File: config.mk
export PLATFORM = asap7
export DESIGN_NAME = instr_fetch
export DESIGN_NICKNAME = d
export VERILOG_FILES = /design/src/rtl/instr_fetch.sv
export SDC_FILE = /design/constraint.sdc
export NUM_CORES = 1
export LEC_CHECK = 0
export ABC_AREA = 1
export BUFFER_PORTS_ARGS = -buffer_cell BUFx2_ASAP7_75t_R
export CAP_MARGIN = 30
export CORE_MARGIN = 1
export CORE_UTILIZATION = 45
export CORNER = WC
export CTS_BUF_LIST = BUFx8_ASAP7_75t_R BUFx16f_ASAP7_75t_R
export DETAILED_ROUTE_END_ITERATION = 6
export PLACE_DENSITY = 0.76
export SLEW_MARGIN = 0
export SYNTH_ARGS = -nofsm -noshare
export SYNTH_HDL_FRONTEND = slang
export SYNTH_SLANG_ARGS = --single-unit
File: constraint.sdc
# times in ps, capacitances in fF
create_clock -name clk -period 510 [get_ports clk]
set_input_delay 102 -clock clk [delete_from_list [all_inputs] [get_ports clk]]
set_output_delay 102 -clock clk [all_outputs]
set_load 1 [all_outputs]
File: src/rtl/instr_fetch.sv
// ============================================================================
// Module   : instr_fetch
// Brief    : Instruction fetch unit with a 4-entry instruction queue, cache miss
//            handling and branch/exception redirect support.
// Revision : 1.0 - initial release
// ============================================================================
`default_nettype none

module instr_fetch #(
    parameter logic [31:0] RESET_PC = 32'h0000_0000,
    parameter int          QDEPTH   = 4
) (
    input  logic        clk,
    input  logic        reset,
    input  logic        hit_miss,
    input  logic [31:0] data_from_cache,
    output logic [31:0] address_to_cache,
    output logic        r_w,
    input  logic        redirect_valid,
    input  logic [31:0] redirect_pc,
    input  logic        instr_ready,
    output logic        instr_valid,
    output logic [31:0] instr_data,
    output logic [31:0] instr_pc,
    output logic [15:0] miss_count
);

    typedef enum logic [1:0] {
        FETCH     = 2'd0,
        MISS_WAIT = 2'd1,
        QFULL     = 2'd2
    } state_t;

    localparam logic [2:0] FULL_CNT = 3'(QDEPTH);

    state_t      state_q, state_d;
    logic [31:0] pc_q, pc_d;
    logic [31:0] pend_pc_q, pend_pc_d;
    logic        discard_q, discard_d;
    logic [15:0] miss_count_q, miss_count_d;
    logic [1:0]  wptr_q, wptr_d;
    logic [1:0]  rptr_q, rptr_d;
    logic [2:0]  count_q, count_d;
    logic [31:0] qpc_q   [4];
    logic [31:0] qdata_q [4];

    logic        push;
    logic        pop;
    logic        flush;
    logic        pop_ok;
    logic [31:0] redirect_tgt;
    logic [31:0] pc_inc;

    assign pop_ok       = (count_q != 3'd0) && instr_ready;
    assign redirect_tgt = redirect_pc & 32'hFFFF_FFFC;
    assign pc_inc       = pc_q + 32'd4;

    always_comb begin
        state_d      = state_q;
        pc_d         = pc_q;
        pend_pc_d    = pend_pc_q;
        discard_d    = discard_q;
        miss_count_d = miss_count_q;
        push         = 1'b0;
        pop          = 1'b0;
        flush        = 1'b0;
        case (state_q)
            FETCH: begin
                if (redirect_valid) begin
                    flush = 1'b1;
                    pc_d  = redirect_tgt;
                end else begin
                    pop = pop_ok;
                    if (count_q == FULL_CNT) begin
                        state_d = QFULL;
                    end else if (hit_miss) begin
                        push = 1'b1;
                        pc_d = pc_inc;
                    end else begin
                        state_d = MISS_WAIT;
                        if (miss_count_q != 16'hFFFF) begin
                            miss_count_d = miss_count_q + 16'd1;
                        end
                    end
                end
            end
            MISS_WAIT: begin
                // A redirect arriving together with the refill completes at once.
                if (redirect_valid) begin
                    flush = 1'b1;
                    if (hit_miss) begin
                        pc_d      = redirect_tgt;
                        discard_d = 1'b0;
                        state_d   = FETCH;
                    end else begin
                        pend_pc_d = redirect_tgt;
                        discard_d = 1'b1;
                    end
                end else begin
                    pop = pop_ok;
                    if (hit_miss) begin
                        if (discard_q) begin
                            pc_d = pend_pc_q;
                        end else begin
                            push = 1'b1;
                            pc_d = pc_inc;
                        end
                        discard_d = 1'b0;
                        state_d   = FETCH;
                    end
                end
            end
            QFULL: begin
                if (redirect_valid) begin
                    flush   = 1'b1;
                    pc_d    = redirect_tgt;
                    state_d = FETCH;
                end else begin
                    pop = pop_ok;
                    if (count_q != FULL_CNT) begin
                        state_d = FETCH;
                    end
                end
            end
            default: begin
                state_d = FETCH;
            end
        endcase
    end

    always_comb begin
        wptr_d  = wptr_q;
        rptr_d  = rptr_q;
        count_d = count_q;
        if (flush) begin
            wptr_d  = 2'd0;
            rptr_d  = 2'd0;
            count_d = 3'd0;
        end else begin
            wptr_d  = wptr_q + {1'b0, push};
            rptr_d  = rptr_q + {1'b0, pop};
            count_d = count_q + {2'b00, push} - {2'b00, pop};
        end
    end

    always_ff @(posedge clk) begin
        if (!reset) begin
            state_q      <= FETCH;
            pc_q         <= RESET_PC;
            pend_pc_q    <= 32'h0000_0000;
            discard_q    <= 1'b0;
            miss_count_q <= 16'h0000;
            wptr_q       <= 2'd0;
            rptr_q       <= 2'd0;
            count_q      <= 3'd0;
        end else begin
            state_q      <= state_d;
            pc_q         <= pc_d;
            pend_pc_q    <= pend_pc_d;
            discard_q    <= discard_d;
            miss_count_q <= miss_count_d;
            wptr_q       <= wptr_d;
            rptr_q       <= rptr_d;
            count_q      <= count_d;
        end
    end

    // Queue storage carries no reset; validity is tracked by count_q alone.
    always_ff @(posedge clk) begin
        if (reset && push) begin
            qpc_q[wptr_q]   <= pc_q;
            qdata_q[wptr_q] <= data_from_cache;
        end
    end

    assign address_to_cache = pc_q;
    assign r_w              = 1'b0;
    assign instr_valid      = (count_q != 3'd0);
    assign instr_data       = qdata_q[rptr_q];
    assign instr_pc         = qpc_q[rptr_q];
    assign miss_count       = miss_count_q;

endmodule

`default_nettype wire

==> impl_metrics.tcl, run 1 <==
set metrics [dict create \
    grt_overflow 0 \
    multi_input_area_um2 131 \
    slew_violations 0 \
    post-route-util_pct 49.6 \
    n_antenna_cell 0 \
    place.port_buffers 175 \
    die_height_um 26.1 \
    crit_fanout 8 \
    hold_violations 0 \
    cts_tree "done" \
    first_pass_iters 4 \
    cpLargestDelayFamily "flip-flops" \
    initial_core_util_pct 45.3 \
    ys_seq_area_share_pct 37.1 \
    viasPerCell 7.04 \
    grt_pass1_wl_um 8460 \
    status "finished with violations" \
    cp_slowest_cell "DFFHQNx3" \
    htree_levels 1 \
    grt_max_degree 40 \
    netlist.area_leader.share_pct 37.1 \
    dp_cells 2469 \
    fp-row-count 89 \
    yosysWarnings 1 \
    max_freq_ghz 1.72 \
    p_int_w 0.00115 \
    wl_um 5420 \
    yosys-top-cells-count "NAND2x1 (379), DFFHQNx1 (334), INVx1 (333), AO21x1 (328), OAI21x1 (215)" \
    async_flop_share_pct 0 \
    finalSetupViolCount 62 \
    critical_path_class "reg2out" \
    wl_per_cell_um 2.13 \
    fp.dieW_um 26.1 \
    drv_cap 0 \
    dieArea_um2 683 \
    maxSlewHeadroom_pct 48.4 \
    seq_power_share_pct 48.0 \
    crit_chain "BUFx12f -> BUFx12f -> AO21x1 -> AO21x1 -> NAND2x1 -> BUFx3" \
    synthesis.area_um2 262 \
    hold_depth 2 \
    clockPowerShare_pct 30.0 \
    detailed_place_hpwl_um 3870 \
    root_buffer "BUFx8" \
    p_per_area_nw_per_um2 5500 \
    synth-seq-cells 334 \
    grt_usage_pct 9.44 \
    p_leak_nw 3810 \
    antenna_left 0 \
    r2r_slack_ps 16 \
    cp.required_ps 408 \
    cp.arrival_ps 480 \
    setup_ws_ps -71.5 \
    first_iter_violations 267 \
    clockBufferDepth 3 \
    rr_worst_depth 10 \
    hold_path_class "in2reg" \
    ir_worst_vdd_mv 2.17 \
    yosysMostFrequentCell "NAND2x1" \
    routabilityCongestion 0.577 \
    seq_area_um2 97.5 \
    path_clk_slew_ps 27 \
    postSynthAreaPerCell_um2 0.120 \
    final_nets 2426 \
    min_period_ps 582 \
    yosys-top-cells-area "DFFHQNx1 (37%), NAND2x1 (13%), AO21x1 (11%), OAI21x1 (9.6%), INVx1 (5.6%)" \
    cts_made_buffers 21 \
    core_um2 579 \
    drive_gt1_share_pct 24.1 \
    synthCells 2177 \
    power_switching_w 0.000425 \
    drc 0 \
    ys.flop_type "DFFHQNx1" \
    violations "setup timing" \
    cp.depth 6 \
    end_kind "output port" \
    start_kind "flop" \
    vias 17900 \
    switching_share_pct 26.9 \
    fin_skew_ps 14.9 \
    worst_pin_slew_ps 165 \
    max_stage_delay_ps 137 \
    cts_sinks 334 \
    syn2layout_area_growth_pct 9.54 \
    power_frac_comb_pct 22.0 \
    rsz0062_at_grt "true" \
    pin_count 183 \
    ys_types 34 \
    synth_top_cell_by_area "DFFHQNx1" \
    grt_pass1_vias 16800 \
    finalCritPeriodShare_pct 114 \
    clock_latency_ps 132 \
    n_fill_cell 2779 \
    layoutNonFillerInstCount 2548 \
    worst-path-buf-inv 3 \
]
==> final cells by class <==
cell class                      count  area share (%)
Clock inverter                      9           0.299
Sequential cell                   334            33.9
Multi-Input combinational cell   1332            45.5
Clock buffer                       28            2.72
Inverter                          341            5.30
Tap cell                          178            1.81
Tie cell                            5          0.0761
Timing Repair Buffer              321            10.4
==> cell usage in the layout (no fill, tap or decap), drive strengths merged <==
cell type	instances
NAND2	386
INV	349
BUF	349
DFFHQN	334
AO21	328
OAI21	215
OA21	142
NOR2	84
AOI21	54
AND2	25
AND3	25
NAND3	18
XOR2	12
OR3	10
AO32	8
OAI22	7
OR2	6
TIELO	5
OA211	3
AND4	2
AOI22	2
AOI211	2
AOI221	1
OR5	1
FA	1
CKINVDC	1
==> worst paths after layout <==
check	startpoint	end
hold reg to reg	pend_pc_q[7]	pend_pc_q[7]
setup / recovery	rptr_q[0]	instr_pc[29]
setup reg to reg	state_q[0]	count_q[2]
hold / removal	data_from_cache[10]	qdata_q[1][10]
==> per-layer routing <==
layer  wire (um)  part of all wire [%]  vias to the layer above  GRT usage, %
M6             0                     0                        0             0
M4           599                    11                      103          2.54
M7             0                     0                        -             0
M1             -                     -                     7237             -
M5           113                   2.1                        0          1.47
M2          2060                    38                     9673          22.0
M3          2640                    49                      924          19.7
==> flip-flops by register name (all words and copies together) (netlist names) <==
register and flops:
rptr_q 2, address_to_cache 30, pend_pc_q 30, state_q 2, discard_q 1, count_q 3
qdata_q 128, qpc_q 120, miss_count 16, wptr_q 2
==> power groups by stage <==
stage / Combinational [W] / Sequential, W / Clock, W
after floorplan: 0.000279 / 0.000766 / 0
after global placement: 0.000334 / 0.000777 / 0
after detailed placement: 0.000338 / 0.000778 / 0
after CTS: 0.000346 / 0.000759 / 0.000480
after global routing: 0.000367 / 0.000762 / 0.000497
final: 0.000347 / 0.000759 / 0.000474
==> cell families (layout without fill, tap and decap cells) <==
kind of cell | count (synthesis) | after routing | synth area share, %
buf+inv | 510 | 699 | 13.0
compound gates | 762 | 762 | 29.6
xor+xnor | 12 | 12 | 0.734
fa+ha+maj | 1 | 1 | 0.0778
other cells | 1 | 5 | 0.0167
flops | 334 | 334 | 37.1
simple gates | 557 | 557 | 19.4
==> timing repair <==
item | in CTS | in global routing
setup buffers | 9 | 9
gates resized for setup | 122 | 12
hold buffers | 1 | 16
gates cloned | 6 | 1
hold endpoints to repair | 1 | 16
endpoints found under the setup margin | 82 | 141
pin swaps | 30 | 16
==> stage by stage <==
stage	instance area, um^2	power (W)	setup WS, ps	TNS, ps	hold slack (ps)
CTS	285	0.00159	-73.1	-4043	0.568
global route	287	0.00163	-84.8	-4755	0.426
floorplan	262	0.00105	52.4	0	79.7
global placement	272	0.00111	4.96	0	83.6
finish	287	0.00158	-71.5	-3753	7.76
detailed placement	272	0.00112	-3.07	-24.5	84.9
Power figures use the tool's default switching activity.
==> run 2: changes to the inputs <==
Settings changed: SKIP_CTS_REPAIR_TIMING from default to 1.
==> impl_metrics.tcl, run 2 (synthesis gave the netlist of run 1 again) <==
set metrics [dict create \
    status "finished with violations" \
    violations "setup timing" \
    path_clk_slew_ps 26 \
    cts_sinks 334 \
    die_height_um 26.1 \
    cpLargestDelayFamily "flip-flops" \
    largestRegisters "qdata_q (128), qpc_q (120)" \
    holdWs_ps 7.68 \
    finalSetupViolCount 62 \
    routabilityCongestion 0.577 \
    place.port_buffers 175 \
    pin_count 183 \
    viasPerCell 7.08 \
    cp.arrival_ps 486 \
    start_kind "flop" \
    syn2layout_area_growth_pct 9.57 \
    core_um2 579 \
    vias 18100 \
    cts_made_buffers 21 \
    finalSetupTns_ps -4425 \
    top_register "qdata_q" \
    ir_worst_vdd_mv 2.17 \
    hold_path_end "qdata_q[1][10]" \
    crit_path_frequent_cell "AO21x1" \
    clock_latency_ps 132 \
    mostFrequentLayoutCell "NAND2x1" \
    clockBufferDepth 3 \
    max_stage_delay_ps 129 \
    final_nets 2429 \
    finalCritPeriodShare_pct 115 \
    slew_violations 0 \
    p_per_area_nw_per_um2 5480 \
    fp.dieW_um 26.1 \
    cp.required_ps 408 \
    place_area_um2 272 \
    p_leak_nw 3810 \
    hold_violations 0 \
    grt_usage_pct 9.23 \
    final_cell_mix "NAND2x1 (379), INVx1 (331), DFFHQNx1 (331), AO21x1 (328), BUFx2 (222)" \
    maxSlewHeadroom_pct 48.3 \
    setup_ws_ps -78.0 \
    hold_depth 2 \
    worst-path-buf-inv 4 \
    first_pass_iters 3 \
    cp_slowest_cell "DFFHQNx3" \
    min-delay-start "data_from_cache[10]" \
    drv_cap 0 \
    largest_register_ffs 128 \
    hold_path_class "in2reg" \
    wl_per_cell_um 2.12 \
    initial_core_util_pct 45.3 \
    worst_pin_slew_ps 166 \
    critical_path_class "reg2out" \
    fin_skew_ps 15.0 \
    cts_tree "done" \
    min_period_ps 588 \
    r2r_end "qdata_q[1][6]" \
    grt_pass1_wl_um 8300 \
    n_fill_cell 2791 \
    r2r_slack_ps 15 \
    n_antenna_cell 0 \
    crit_chain "BUFx6f -> INVx8 -> BUFx12f -> AO21x1 -> AO21x1 -> NAND2x1 -> BUFx2" \
    htree_levels 1 \
    first_iter_violations 286 \
    grt_max_degree 40 \
    r2r-start "state_q[1]" \
    drc 0 \
    fp-row-count 89 \
    rsz0062_at_grt "true" \
    grt_pass1_vias 16700 \
    crit_fanout 30 \
    dieArea_um2 683 \
    finish.instance_area_um2 287 \
    max_freq_ghz 1.70 \
    grt_overflow 0 \
    rr_worst_depth 10 \
    drive_gt1_share_pct 24.2 \
    wl_um 5400 \
    antenna_left 0 \
    end_kind "output port" \
    detailed_place_hpwl_um 3870 \
    root_buffer "BUFx8" \
]
## run 2: cell types whose count changed in the layout (fill, tap and decap cells not counted)
cell    delta
BUFx3     -26
BUFx4f     -4
INVx5      +1
BUFx4      +2
INVx6      -1
BUFx10     +2
BUFx5      +1
INVx8      +1
BUFx2     +27
## run 2: layer usage
metal	vias up	wire length, um	share of wire, %	global-route usage [%]
M7	-	0	0	0
M6	0	0	0	0
M5	0	113	2.1	1.46
M4	110	613	11	2.53
M3	947	2620	49	19.1
M2	9768	2050	38	21.7
M1	7243	-	-	-
## run 2: how the worst max path moves through the flow
stage,startpoint,to,slack [ps],cells after the start
floorplan,state_q[0],qpc_q[1][26],52,9
global placement,state_q[1],qdata_q[1][5],5,9
detailed placement,state_q[1],qdata_q[1][5],-3,9
CTS,rptr_q[0],instr_pc[9],-98,5
global route,rptr_q[0],instr_pc[25],-95,7
finish,rptr_q[0],instr_pc[25],-78,7
## run 2: worst reg2reg max path: cells and delay by family, from the launching register on
kind	cells	stage delay (ps)
compound gates	2	75
buf+inv	3	121
flops	1	110
simple gates	5	165
## run 2: layout make-up
type,instances,area [um^2],share of cell area (%)
Multi-Input combinational cell,1332,131,45.5
Tie cell,5,0.219,0.0761
Timing Repair inverter,1,0.102,0.0355
Clock inverter,9,0.860,0.299
Timing Repair Buffer,323,29.7,10.3
Inverter,341,15.3,5.31
Clock buffer,28,7.81,2.72
Sequential cell,334,97.5,33.9
Tap cell,178,5.19,1.81
## run 2: per-stage QoR
stage / std cells / power [W] / worst slack [ps] / util [%]
after floorplan: 2181 / 0.00105 / 52.4 / -
after global routing: 2551 / 0.00162 / -95.1 / 49.7
after CTS: 2506 / 0.00158 / -98.0 / 48.5
final: 2551 / 0.00158 / -78.0 / 49.7
after global placement: 2469 / 0.00111 / 4.96 / 47.0
after detailed placement: 2469 / 0.00112 / -3.07 / 47.0
## run 2: power by group
group	switching [W]	leakage, nW	internal, W
Sequential	0.0000427	943	0.000715
Clock	0.000216	177	0.000257
Combinational	0.000165	2690	0.000177
Total	0.000424	3810	0.00115
==> run 3: changes to the inputs <==
Settings changed: CELL_PAD_IN_SITES_DETAIL_PLACEMENT from default to 1, CELL_PAD_IN_SITES_GLOBAL_PLACEMENT from default to 1, PLACE_DENSITY 0.76 to 0.9.
==> impl_metrics.tcl, run 3 (synthesis gave the netlist of run 1 again) <==
set metrics [dict create \
    status "finished with violations" \
    violations "setup timing" \
    path_clk_slew_ps 25 \
    viasPerCell 7.32 \
    finalCritPeriodShare_pct 112 \
    rsz0062_at_grt "true" \
    setup_ws_ps -62.8 \
    rr_worst_depth 11 \
    r2r-start "state_q[1]" \
    max_freq_ghz 1.75 \
    pin_count 183 \
    p_leak_nw 3800 \
    detailed_place_hpwl_um 4280 \
    final_nets 2424 \
    cp.depth 6 \
    fin_skew_ps 15.9 \
    n_antenna_cell 0 \
    dieArea_um2 683 \
    finish.instance_area_um2 287 \
    dp_cells 2469 \
    start_kind "flop" \
    end_kind "output port" \
    largest_register_ffs 128 \
    ir_worst_vdd_mv 2.20 \
    critical_path_class "reg2out" \
    core_um2 579 \
    grt_pass1_vias 18000 \
    finalSetupViolCount 62 \
    drv_cap 0 \
    hold_violations 0 \
    first_iter_violations 387 \
    max_stage_delay_ps 117 \
    crit_start "rptr_q[0]" \
    cpLargestDelayFamily "buffers and inverters" \
    antenna_left 0 \
    clockBufferDepth 3 \
    p_per_area_nw_per_um2 5490 \
    p_int_w 0.00114 \
    grt_pass1_wl_um 9070 \
    cts_made_buffers 21 \
    power_switching_w 0.000437 \
    n_fill_cell 3856 \
    cts_tree "done" \
    cts_sinks 334 \
    wl_per_cell_um 2.37 \
    multi_input_area_um2 131 \
    initial_core_util_pct 45.3 \
    seq_area_um2 97.5 \
    worst-path-buf-inv 4 \
    mostFrequentLayoutCell "NAND2x1" \
    routabilityCongestion 0.559 \
    seq_power_share_pct 48.2 \
    min_period_ps 573 \
    cp_slowest_cell "DFFHQNx3" \
    vias 18600 \
    die_height_um 26.1 \
    grt_overflow 0 \
    hold_path_class "in2reg" \
    worst_pin_slew_ps 145 \
    r2r_slack_ps 13 \
    cp.required_ps 408 \
    switching_share_pct 27.7 \
    crit_end "instr_pc[17]" \
    grt_usage_pct 10.1 \
    largestRegisters "qdata_q (128), qpc_q (120)" \
    maxSlewHeadroom_pct 54.8 \
    place_area_um2 272 \
    slew_violations 0 \
    clock_latency_ps 134 \
    power_frac_comb_pct 21.9 \
    clockPowerShare_pct 29.9 \
    top_register "qdata_q" \
    finalSetupTns_ps -3256 \
    place_ws_ps -9.29 \
    r2r_end "count_q[2]" \
    place.port_buffers 175 \
    fp-row-count 89 \
    grt_max_degree 57 \
    drc 0 \
    htree_levels 1 \
    crit_fanout 21 \
    cp.arrival_ps 471 \
    root_buffer "BUFx8" \
    drive_gt1_share_pct 24.1 \
    fp.dieW_um 26.1 \
    crit_chain "BUFx12f -> BUFx3 -> BUFx12f -> AO21x1 -> NAND2x1 -> BUFx3" \
    syn2layout_area_growth_pct 9.40 \
    layoutNonFillerInstCount 2546 \
    final_cell_mix "NAND2x1 (379), DFFHQNx1 (331), INVx1 (330), AO21x1 (328), BUFx2 (228)" \
    wl_um 6040 \
    first_pass_iters 4 \
]
## run 3: cell count changes in the layout (fill, tap and decap cells not counted), moves of 2 or more
cell    previous run  this run
BUFx10             2         4
BUFx2            222       228
BUFx3             42        36
BUFx4              2         0
BUFx4f             2         5
BUFx6f            38        29
BUFx8              8        10
## run 3: worst min-delay path by stage
| stage | from | to | slack [ps] | cells after the start |
|---|---|---|---|---|
| after global placement | pend_pc_q[10] | pend_pc_q[10] | 82 | 1 |
| after detailed placement | pend_pc_q[10] | pend_pc_q[10] | 83 | 1 |
| after CTS | redirect_pc[14] | pend_pc_q[14] | -2 | 3 |
| after global routing | data_from_cache[1] | qdata_q[1][1] | 0.7 | 2 |
| after floorplan | pend_pc_q[7] | pend_pc_q[7] | 80 | 1 |
| final | data_from_cache[1] | qdata_q[1][1] | 7 | 2 |
## run 3: routing by layer
layer	GRT usage [%]	wire length (um)	vias up
M7	0	0	-
M6	0	0	0
M5	1.33	129	0
M4	2.20	573	115
M3	22.2	3090	911
M2	22.9	2250	10400
M1	-	-	7233
## run 3: through the flow
stage / hold slack (ps) / utilization [%] / total power [W]
5_1_grt: 0.696 / 49.6 / 0.00162
2_1_floorplan: 79.7 / - / 0.00105
6_report: 7.44 / 49.6 / 0.00158
4_1_cts: -2.20 / 48.4 / 0.00158
3_5_place_dp: 83.4 / 46.9 / 0.00112
3_3_place_gp: 82.0 / 46.9 / 0.00111
## run 3: power groups by stage
stage | logic [W] | clock network, W | registers [W]
after floorplan | 0.000279 | 0 | 0.000766
after global placement | 0.000332 | 0 | 0.000778
after detailed placement | 0.000340 | 0 | 0.000780
after CTS | 0.000341 | 0.000475 | 0.000761
after global routing | 0.000364 | 0.000492 | 0.000764
final | 0.000345 | 0.000471 | 0.000760
## run 3: cell type report
class | count | area share, %
tap | 178 | 1.81
multi-input combinational | 1332 | 45.5
inverter | 341 | 5.29
clock buffer | 27 | 2.56
clock inverter | 10 | 0.473
timing repair inverter | 1 | 0.0508
timing repair buffer | 318 | 10.2
tie | 5 | 0.0762
sequential | 334 | 34.0
